**src/rtl/fir_coeff_loader.sv**
```systemverilog
// fir_coeff_loader: streams NUM_TAPS coefficients into memory at addresses 0..NUM_TAPS-1 with a done pulse and running checksum.
module fir_coeff_loader #(
  parameter int NUM_TAPS = 11,
  parameter int COEF_W   = 16,
  parameter int ADDR_W   = 4
) (
  input  logic              clk_i,
  input  logic              rst_ni,
  input  logic              start_i,
  input  logic              abort_i,
  input  logic              s_valid_i,
  input  logic [COEF_W-1:0] s_data_i,
  output logic              s_ready_o,
  output logic              we_o,
  output logic [ADDR_W-1:0] waddr_o,
  output logic [COEF_W-1:0] wdata_o,
  output logic              busy_o,
  output logic              done_o,
  output logic [COEF_W-1:0] checksum_o
);
  typedef enum logic [1:0] {IDLE, LOAD, DONE} state_e;
  state_e              state_q, state_d;
  logic [ADDR_W-1:0]   cnt_q, cnt_d, waddr_q, waddr_d;
  logic [COEF_W-1:0]   sum_q, sum_d, wdata_q, wdata_d;
  logic                we_q, we_d, done_q, done_d;
  logic                go, accept, last;
  always_comb begin
    go      = state_q == IDLE && start_i;
    accept  = state_q == LOAD && s_valid_i && !abort_i;
    last    = accept && cnt_q == ADDR_W'(NUM_TAPS - 1);
    state_d = state_q == IDLE ? (start_i ? LOAD : IDLE)
            : state_q == LOAD ? (abort_i ? IDLE : last ? DONE : LOAD)
            : IDLE;
    // wrap the counter on the last beat so it never points past the memory
    cnt_d   = go ? '0 : accept ? (last ? '0 : cnt_q + 1'b1) : cnt_q;
    sum_d   = go ? '0 : accept ? sum_q + s_data_i : sum_q;
    we_d    = accept;
    waddr_d = accept ? cnt_q : waddr_q;
    wdata_d = accept ? s_data_i : wdata_q;
    done_d  = last;
  end
  always_ff @(posedge clk_i or negedge rst_ni) begin
    if (!rst_ni) begin
      state_q <= IDLE;
      cnt_q   <= '0;
      sum_q   <= '0;
      we_q    <= 1'b0;
      waddr_q <= '0;
      wdata_q <= '0;
      done_q  <= 1'b0;
    end else begin
      state_q <= state_d;
      cnt_q   <= cnt_d;
      sum_q   <= sum_d;
      we_q    <= we_d;
      waddr_q <= waddr_d;
      wdata_q <= wdata_d;
      done_q  <= done_d;
    end
  end
  assign s_ready_o  = state_q == LOAD && !abort_i;
  assign busy_o     = state_q != IDLE;
  assign we_o       = we_q;
  assign waddr_o    = waddr_q;
  assign wdata_o    = wdata_q;
  assign done_o     = done_q;
  assign checksum_o = sum_q;
endmodule
```
**config.mk**
```make
export PLATFORM = asap7
export DESIGN_NAME = fir_coeff_loader
export DESIGN_NICKNAME = d
export VERILOG_FILES = /design/src/rtl/fir_coeff_loader.sv
export SDC_FILE = /design/constraint.sdc
export NUM_CORES = 1
export LEC_CHECK = 0
export BUFFER_PORTS_ARGS = -buffer_cell BUFx2_ASAP7_75t_R
export CAP_MARGIN = 20
export CORE_MARGIN = 3
export CORE_UTILIZATION = 40
export CORNER = TC
export CTS_BUF_LIST = BUFx4_ASAP7_75t_R BUFx8_ASAP7_75t_R BUFx16f_ASAP7_75t_R
export CTS_CLUSTER_DIAMETER = 50
export DETAILED_ROUTE_END_ITERATION = 8
export PLACE_DENSITY = 0.72
export SLEW_MARGIN = 20
export SYNTH_ARGS = -nofsm -noshare
export SYNTH_HDL_FRONTEND = slang
export SYNTH_SLANG_ARGS = --single-unit
export TNS_END_PERCENT = 5
```
**constraint.sdc**
```tcl
# times in ps, capacitances in fF
create_clock -name clk_i -period 310 [get_ports clk_i]
set_input_delay 15.5 -clock clk_i [delete_from_list [all_inputs] [get_ports clk_i]]
set_output_delay 15.5 -clock clk_i [all_outputs]
set_load 5 [all_outputs]
```
==> results of run 1 <==
## worst max-delay path, stage by stage (launching register included)
cell and delay [ps]:
DFFASRHQNx1 63, INVx2 11, AND2x4 21, FAx1 26, INVx1 19, OA211x2 44, OA31x2 34, OR4x1 39
AND5x1 27, OAI21x1 13, AO21x1 21
## power groups by stage
stage	Sequential [mW]	Clock, mW	Combinational [mW]
2_1_floorplan	0.217	0	0.349
3_3_place_gp	0.218	0	0.453
3_5_place_dp	0.218	0	0.458
4_1_cts	0.214	0.0954	0.463
5_1_grt	0.217	0.0997	0.481
6_report	0.214	0.0934	0.458
## worst min path at each step
stage,start,endpoint,cells past startpoint
4_1_cts,s_data_i[3],wdata_o[3],3
3_5_place_dp,s_valid_i,cnt_q[3],2
3_3_place_gp,s_valid_i,cnt_q[3],2
2_1_floorplan,rst_ni,checksum_o[0],0
5_1_grt,s_data_i[7],wdata_o[7],3
6_report,s_data_i[2],wdata_o[2],3
## state kept, by name (all words and copies together), names as in the netlist
| name | count |
|---|---|
| done_o | 1 |
| waddr_o | 4 |
| state_q | 1 |
| checksum_o | 16 |
| cnt_q | 4 |
| wdata_o | 16 |
| we_o | 1 |
## Yosys cell counts, types with 7 or more instances
master       count
AND2x2          39
OA21x2          14
DFFASRHQNx1     43
AO21x1          30
OR3x1           12
OR4x1            8
OAI21x1         15
AOI21x1          7
INVx2           12
AO32x1           7
NAND2x1         21
OA211x2         14
XNOR2x2         16
AND3x1          12
OR2x2           10
AO22x1          10
BUFx2           10
INVx1           38
NOR2x1          10
## metal layers
layer	GRT usage (%)	vias up	routed length [um]
M7	0	-	0
M6	0	0	0
M5	1.401	0	47
M4	2.331	38	138
M3	9.674	211	592
M2	10.22	2158	439
M1	-	1501	-
## kinds of logic after synthesis
family	count (synthesis)	synth area share (%)
AO/OA/AOI/OAI	118	28.76
XOR/XNOR	22	7.256
adder cells (fa/ha/maj)	1	0.4113
buffers and inverters	68	7.902
flip-flops	43	32.84
other	1	0.08813
AND/OR/NAND/NOR	123	22.74
## final cells by class
| class | count | area (um2) | share of cell area, % |
|---|---|---|---|
| inverters | 51 | 2.464 | 4.071 |
| well taps | 80 | 2.333 | 3.854 |
| tie cells | 43 | 1.881 | 3.108 |
| clock inverters | 3 | 0.2333 | 0.3854 |
| repair buffers | 94 | 7.319 | 12.09 |
| clock buffers | 5 | 0.5103 | 0.8432 |
| multi-input cells | 264 | 29.48 | 48.71 |
| flip-flops and latches | 43 | 16.30 | 26.93 |
## stage by stage
stage,TNS [ps],instance area [um2],worst slack (ps),hold WS (ps),util [%]
2_1_floorplan,-140.2,51.54,-31.96,-5.663,-
3_3_place_gp,-51.52,59.09,-14.57,44.56,49.43
3_5_place_dp,-82.40,59.09,-21.21,45.34,49.43
4_1_cts,-92.65,60.48,-24.11,1.686,50.59
5_1_grt,-171.6,60.52,-37.16,1.618,50.62
6_report,-93.07,60.52,-24.07,2.255,50.62
## repair_timing
action                     CTS  global route
resized for setup            1             3
pin swaps                    3             1
cloned                       0             0
setup endpoints to repair    7             9
hold buffers                 8             0
hold endpoints to repair    47             0
==> qor.yml, run 1 <==
outcome:
  status: "complete, but fails checks"
  failed_checks: "negative setup slack"
timing:
  setup-violations-final: 7
  fin_skew_ps: 3.861
  fin_crit_ps: 334.1
  slew_violations: 0
  period_share_pct: 107.8
  slew_headroom_pct: 37.13
  tightest_slew_ps: 201.2
  rsz0062_at_grt: "true"
  fmax_mhz: 2993
  finalHoldViolCount: 0
  fin_ws_ps: -24.07
setup_path:
  crit_fanout: 3
  r2r_end: "checksum_o[12]"
  startpoint: "checksum_o[0]"
  crit_path_end_kind: "flip-flop"
  crit_type: "reg2reg"
  reg2reg_depth: 10
  cp-endpoint: "checksum_o[12]"
  required_ps: 353
  start_kind: "flip-flop"
  r2r_slack_ps: -24
  crit_arrival_ps: 377
  r2r_start: "checksum_o[0]"
layout:
  drive_gt1_share_pct: 44.53
  area.growth.synth_to_final_pct: 21.95
  stdcell_count: 583
  final_cell_mix: "BUFx2, DFFASRHQNx1, TIEHIx1"
  diodes: 0
  n_fill_cell: 691
  final_nets: 524
  final_common_cell: "BUFx2"
cts:
  cts-root-buf: "BUFx4"
  cts_max_level: 2
  clk_latency_ps: 59
  cts_setup_buffers: 0
  cts_tree: "done"
  cts.sinks: 43
  clk_pin_slew_worst_paths_ps: 27
  cts_buffers: 5
  cts_max_path_buffers: 2
global_route:
  grt_max_degree: 44
  grt_pass1_wl_mm: 1.899
  grt_util_all_layers_pct: 4.864
  grt_pass1_vias: 3685
  grt_overflow: 0
floorplanning:
  core-area_um2: 119.6
  initial_core_util_pct: 41.51
  placementRows: 40
  die_y_um: 17.14
  io_pins: 61
  die_area_um2: 293.7
  die_w_um: 17.14
yosys:
  synthArstFlopShare_pct: 100.0
  synth-seq-cells: 43
  synth_top_cell_by_area: "DFFASRHQNx1"
  synth_cell_type_count: 41
  avgSynthCellArea_um2: 0.1320
  yosysTopAreaCellShare_pct: 32.84
  synthCells: 376
  synth_area_leaders: "DFFASRHQNx1, AND2x2, AO21x1, XNOR2x2, NAND2x1"
  synth_ff_type: "DFFASRHQNx1"
  yosysSeqAreaShare_pct: 32.84
  netlist_area_um2: 49.63
  yosys_warnings: 1
flow_run:
  maxCapViolations: 0
routing:
  routedWlPerCell_um: 2.087
  drt_first_iter_violations: 120
  drc: 0
  vias: 3908
  totalWireLength_mm: 1.217
  viasPerCell: 6.703
  first_pass_iters: 4
  ant_nets: 0
pwr:
  ir_worst_vdd_uv: 5336
  seqPwrFrac_pct: 28.0
  swShare_pct: 45.50
  p_int_uw: 417.0
  power_frac_comb_pct: 59.8
  p_clk_share_pct: 12.2
  p_total_uw: 765.4
  power_density_nw_per_um2: 12650
  p_switching_uw: 348.3
  leakagePower_nw: 46.31
placement:
  portBuffers: 60
  dp.cells: 567
  place_congestion: 0.5265
  place_hpwl_um: 949.2
hold_path:
  hold_class: "in2reg"
Note: power is estimated with default switching activity, not from simulation.
==> run 2: changes to the inputs <==
--- a/config.mk
+++ b/config.mk
@@ -5,7 +5,7 @@
 export SDC_FILE = /design/constraint.sdc
 export NUM_CORES = 1
 export LEC_CHECK = 0
-export BUFFER_PORTS_ARGS = -buffer_cell BUFx2_ASAP7_75t_R
+export BUFFER_PORTS_ARGS = -buffer_cell BUFx4_ASAP7_75t_R
 export CAP_MARGIN = 20
 export CORE_MARGIN = 3
 export CORE_UTILIZATION = 40
==> run 2 against run 1 <==
  * Clock power up 6.2%
  * Critical path depth unchanged
  * The flow still finishes with violations (negative setup slack)
  * Power up 3.8%
  * Non-clock buffer count down 6
  * First-iteration DRC count down 60%
  * Combinational power up 4.8%
  * Critical endpoint is now checksum_o[14]
  * Register-to-register slack better by 4 ps
  * Critical path type unchanged
  * Final cell count down 1.0%
==> qor.yml, run 2 (synthesis gave the netlist of run 1 again) <==
outcome:
  status: "complete, but fails checks"
  failed_checks: "negative setup slack"
setup_path:
  crit_fanout: 3
  cp_slowest_stage_delay_ps: 62
  start_kind: "flip-flop"
  crit_path_end_kind: "flip-flop"
  crit_type: "reg2reg"
  reg2reg_depth: 10
  r2r_slack_ps: -20
  r2r_start: "checksum_o[0]"
  path_cells: "INVx2, AND2x4, FAx1, INVx1, OA211x2, OA31x2, OA21x2, OR4x1, NAND2x1, AO221x1"
  slowest_stage: "DFFASRHQNx1"
  path_buf_inv: 2
  required_ps: 352
  critPathTopFamily: "compound AO/OA/AOI/OAI gates"
  r2r_end: "checksum_o[14]"
  crit_arrival_ps: 372
timing:
  fmax_mhz: 3030
  rsz0062_at_grt: "true"
  period_share_pct: 106.5
  setup-violations-final: 7
  slew_headroom_pct: 38.18
  fin_skew_ps: 4.206
  hold-worst-slack_ps: 3.207
  fin_ws_ps: -20.08
  tightest_slew_ps: 197.8
  slew_violations: 0
  finalHoldViolCount: 0
  fin_crit_ps: 330.1
hold_path:
  hold_path_depth: 3
  worstHoldStart: "s_data_i[0]"
  hold-path-endpoint: "wdata_o[0]"
  hold_class: "in2reg"
pwr:
  p_clk_share_pct: 12.5
  leakagePower_nw: 49.32
  power_density_nw_per_um2: 12850
  p_int_uw: 449.7
  seqPwrFrac_pct: 27.0
  p_switching_uw: 344.6
  ir_worst_vdd_uv: 5640
  swShare_pct: 43.38
  p_total_uw: 794.3
  power_frac_comb_pct: 60.5
global_route:
  grt_pass1_wl_mm: 1.881
  grt_overflow: 0
  grt_util_all_layers_pct: 4.814
  grt_max_degree: 44
  grt_pass1_vias: 3612
layout:
  diodes: 0
  final_common_cell: "BUFx4"
  final_nets: 518
  drive_gt1_share_pct: 43.86
  final_cell_mix: "BUFx4, DFFASRHQNx1, TIEHIx1"
  area.growth.synth_to_final_pct: 24.56
floorplanning:
  die_area_um2: 293.7
  io_pins: 61
  core-area_um2: 119.6
  die_y_um: 17.14
  die_w_um: 17.14
  placementRows: 40
  initial_core_util_pct: 41.51
placement:
  portBuffers: 60
  place_congestion: 0.5418
  place_hpwl_um: 934
cts:
  cts_tree: "done"
  cts_setup_buffers: 0
  cts.sinks: 43
  cts_buffers: 5
  cts_max_level: 2
  cts_max_path_buffers: 2
  clk_latency_ps: 58
  clk_pin_slew_worst_paths_ps: 26
  cts-root-buf: "BUFx4"
routing:
  wirelength_m2_um: 437
  viasPerCell: 6.792
  totalWireLength_mm: 1.198
  ant_nets: 0
  drc: 0
  vias: 3919
  drt_first_iter_violations: 48
  first_pass_iters: 4
  wl_m3_um: 563
  routedWlPerCell_um: 2.076
  wl_m4_um: 141
flow_run:
  maxCapViolations: 0
-- run 2: cell count changes in the layout (fill, tap and decap cells not counted), sizes merged --
cell | previous run | this run
BUF | 99 | 94
INV | 54 | 53
-- run 2: per-layer routing --
| metal | vias to the layer above | GRT usage [%] | part of all wire, % |
|---|---|---|---|
| M3 | 253 | 9.140 | 47 |
| M6 | 0 | 0 | 0 |
| M4 | 47 | 2.266 | 12 |
| M7 | - | 0 | 0 |
| M5 | 2 | 1.665 | 4.8 |
| M1 | 1487 | - | - |
| M2 | 2130 | 10.41 | 36 |
-- run 2: cell type report --
class / count / area, um2
fill: 635 / 57.74
clock buffer: 6 / 0.6853
tap: 80 / 2.333
clock inverter: 2 / 0.1312
timing repair buffer: 88 / 8.558
inverter: 51 / 2.449
sequential: 43 / 16.30
multi-input combinational: 264 / 29.48
tie: 43 / 1.881
-- run 2: worst register-to-register path, delay by kind of cell, from the launching register on --
| kind | cells | stage delay (ps) |
|---|---|---|
| AO/OA/AOI/OAI | 4 | 126 |
| adder cells (fa/ha/maj) | 1 | 25 |
| buffers and inverters | 2 | 29 |
| flip-flops | 1 | 62 |
| AND/OR/NAND/NOR | 3 | 73 |
-- run 2: worst max path at each step --
stage / start / end / slack (ps) / depth (start not counted)
after floorplan: checksum_o[0] / checksum_o[6] / -32 / 10
after global placement: checksum_o[0] / checksum_o[6] / -15 / 10
after detailed placement: checksum_o[0] / checksum_o[14] / -19 / 10
after CTS: checksum_o[0] / checksum_o[14] / -21 / 10
after global routing: checksum_o[0] / checksum_o[14] / -30 / 10
final: checksum_o[0] / checksum_o[14] / -20 / 10
-- run 2: per-stage QoR --
| stage | instances | TNS (ps) | area, um2 | utilization [%] | setup slack, ps |
|---|---|---|---|---|---|
| after floorplan | 418 | -140.2 | 51.54 | - | -31.96 |
| after global placement | 564 | -53.13 | 60.58 | 50.67 | -14.70 |
| after detailed placement | 564 | -75.62 | 60.58 | 50.67 | -19.06 |
| after CTS | 577 | -77.95 | 61.82 | 51.71 | -21.36 |
| after global routing | 577 | -138.9 | 61.82 | 51.71 | -30.30 |
| final | 577 | -75.56 | 61.82 | 51.71 | -20.08 |
-- run 2: power by group through the flow --
stage,clock (mW),combinational (mW),sequential (mW)
after floorplan,0,0.349,0.217
after global placement,0,0.477,0.219
after detailed placement,0,0.480,0.219
after CTS,0.101,0.484,0.215
after global routing,0.106,0.504,0.218
final,0.0992,0.480,0.215
-- run 2: what timing repair did --
item,in CTS,in global routing
setup endpoints to repair,7,7
hold buffers,5,0
cloned,0,0
pin swaps,6,1
endpoints found under the hold margin,46,0
resized for setup,1,0
==> run 3: changes to the inputs <==
==> constraint.sdc (replaced) <==
# times in ps, capacitances in fF
create_clock -name clk_i -period 310 [get_ports clk_i]
set_input_delay 62 -clock clk_i [delete_from_list [all_inputs] [get_ports clk_i]]
set_output_delay 62 -clock clk_i [all_outputs]
set_load 5 [all_outputs]
==> run 3 against run 2 <==
  * The run still ends with negative setup slack unresolved
  * Critical path depth is the same
  * Power grew 1.8%
  * Clock-buffer cell count is the same
  * Register-to-register slack is essentially flat
  * Global-route usage is essentially flat
  * Setup slack lost 1.3 ps
  * Maximum frequency shrank 0.41%
  * Core utilization grew 1.6 points
  * Critical endpoint unchanged
  * Largest power group unchanged
==> qor.yml, run 3 (synthesis gave the netlist of run 1 again) <==
outcome:
  status: "complete, but fails checks"
  failed_checks: "negative setup slack"
cts:
  cts.sinks: 43
  cts_buffers: 5
  cts_tree: "done"
  cts-root-buf: "BUFx4"
  cts_hold_buf: 0
  cts_max_path_buffers: 2
  cts_max_level: 2
  clk_pin_slew_worst_paths_ps: 25
  clk_latency_ps: 58
layout:
  diodes: 0
  final_cell_mix: "BUFx4, DFFASRHQNx1, TIEHIx1, BUFx3, AND2x2"
  final_common_cell: "BUFx4"
  postLayoutCellArea_um2: 63.73
  regArea_um2: 16.30
  stdcell_count: 596
  area.growth.synth_to_final_pct: 28.41
  n_fill_cell: 645
  multi_input_area_um2: 29.48
  drive_gt1_share_pct: 45.93
  final_nets: 537
floorplanning:
  placementRows: 40
  core-area_um2: 119.6
  die_area_um2: 293.7
  io_pins: 61
  initial_core_util_pct: 41.51
  die_y_um: 17.14
  die_w_um: 17.14
routing:
  drt_first_iter_violations: 104
  drc: 0
  first_pass_iters: 3
  vias: 3962
  ant_nets: 0
  viasPerCell: 6.648
  routedWlPerCell_um: 2.015
  totalWireLength_mm: 1.201
timing:
  rsz0062_at_grt: "true"
  fin_ws_ps: -21.43
  slew_headroom_pct: 64.76
  fin_skew_ps: 4.526
  fin_setup_tns_ps: -87.22
  fin_crit_ps: 331.4
  tightest_slew_ps: 112.8
  period_share_pct: 106.9
  hold-worst-slack_ps: 18.55
  finalHoldViolCount: 0
  fmax_mhz: 3017
  slew_violations: 0
  setup-violations-final: 7
setup_path:
  r2r_start: "checksum_o[0]"
  r2r_end: "checksum_o[14]"
  path_buf_inv: 2
  start_kind: "flip-flop"
  cp_slowest_stage_delay_ps: 62
  reg2reg_depth: 10
  crit_type: "reg2reg"
  path_cells: "INVx2, AND2x4, FAx1, INVx1, OA211x2, OA31x2, OA21x2, OR4x1, AND4x1, AO221x1"
  crit_fanout: 3
  crit_arrival_ps: 385
  slowest_stage: "DFFASRHQNx1"
  r2r_slack_ps: -21
  crit_path_end_kind: "flip-flop"
  required_ps: 363
  critPathTopFamily: "compound AO/OA/AOI/OAI gates"
hold_path:
  hold_class: "in2async"
pwr:
  p_switching_uw: 345.5
  ir_worst_vdd_uv: 6196
  seqPwrFrac_pct: 26.4
  power_density_nw_per_um2: 12690
  p_clk_share_pct: 12.1
  swShare_pct: 42.72
  power_frac_comb_pct: 61.4
  p_int_uw: 463.2
  leakagePower_nw: 52.26
global_route:
  grt_pass1_wl_mm: 1.884
  grt_overflow: 0
  grt_pass1_vias: 3708
  grt_max_degree: 44
  grt_util_all_layers_pct: 4.834
placement:
  portBuffers: 60
  place_hpwl_um: 960.8
  placed_cell_area_um2: 62.77
  dp.cells: 587
  place_congestion: 0.5386
flow_run:
  maxCapViolations: 0
## run 3: cell types whose count changed in the layout (fill, tap and decap cells not counted), sizes merged
cell / delta
BUF: +19
## run 3: area by class of cell
class / instances / share of cell area [%]
inverter: 51 / 3.844
sequential: 43 / 25.58
multi-input combinational: 264 / 46.26
clock inverter: 2 / 0.2059
tie: 43 / 2.951
timing repair buffer: 107 / 16.43
clock buffer: 6 / 1.075
tap: 80 / 3.660
## run 3: stage by stage
step                      total power [mW]  setup slack, ps  util, %
final                               0.8087           -21.43    53.30
after detailed placement            0.7161           -38.58    52.50
after CTS                           0.8160           -22.33    53.30
after global placement              0.7125           -36.37    52.50
after floorplan                     0.5654           -31.96        -
after global routing                0.8429           -33.94    53.30
## run 3: worst max-delay path by stage
stage | start | to | slack, ps | cells after the start
final | checksum_o[0] | checksum_o[14] | -21 | 10
after global routing | checksum_o[0] | checksum_o[12] | -34 | 10
after CTS | checksum_o[0] | checksum_o[14] | -22 | 10
after detailed placement | s_data_i[0] | checksum_o[14] | -39 | 10
after global placement | s_data_i[0] | checksum_o[14] | -36 | 10
after floorplan | checksum_o[0] | checksum_o[6] | -32 | 10
## run 3: layer usage
layer | GRT usage (%) | routed length (um) | part of all wire [%]
M5 | 1.401 | 47 | 3.9
M2 | 10.24 | 452 | 38
M7 | 0 | 0 | 0
M6 | 0 | 0 | 0
M4 | 1.953 | 119 | 9.9
M3 | 9.813 | 581 | 48
## run 3: power groups by stage
stage                     Clock (mW)  Combinational [mW]  Sequential, mW
final                         0.0981               0.497           0.214
after CTS                      0.100               0.502           0.214
after detailed placement           0               0.498           0.218
after global routing           0.105               0.522           0.216
after global placement             0               0.495           0.218
after floorplan                    0               0.349           0.217
## run 3: what timing repair did
action / 4_1_cts / 5_1_grt
pin swaps: 5 / 2
endpoints found under the setup margin: 7 / 7
resized for setup: 1 / 0
setup buffers: 1 / 0
gates cloned: 0 / 0
## run 3: worst reg2reg max path: stages, from the launching register on
cell,delay (ps)
DFFASRHQNx1,62
INVx2,11
AND2x4,21
FAx1,25
INVx1,19
OA211x2,44
OA31x2,31
OA21x2,26
OR4x1,38
AND4x1,21
AO221x1,30
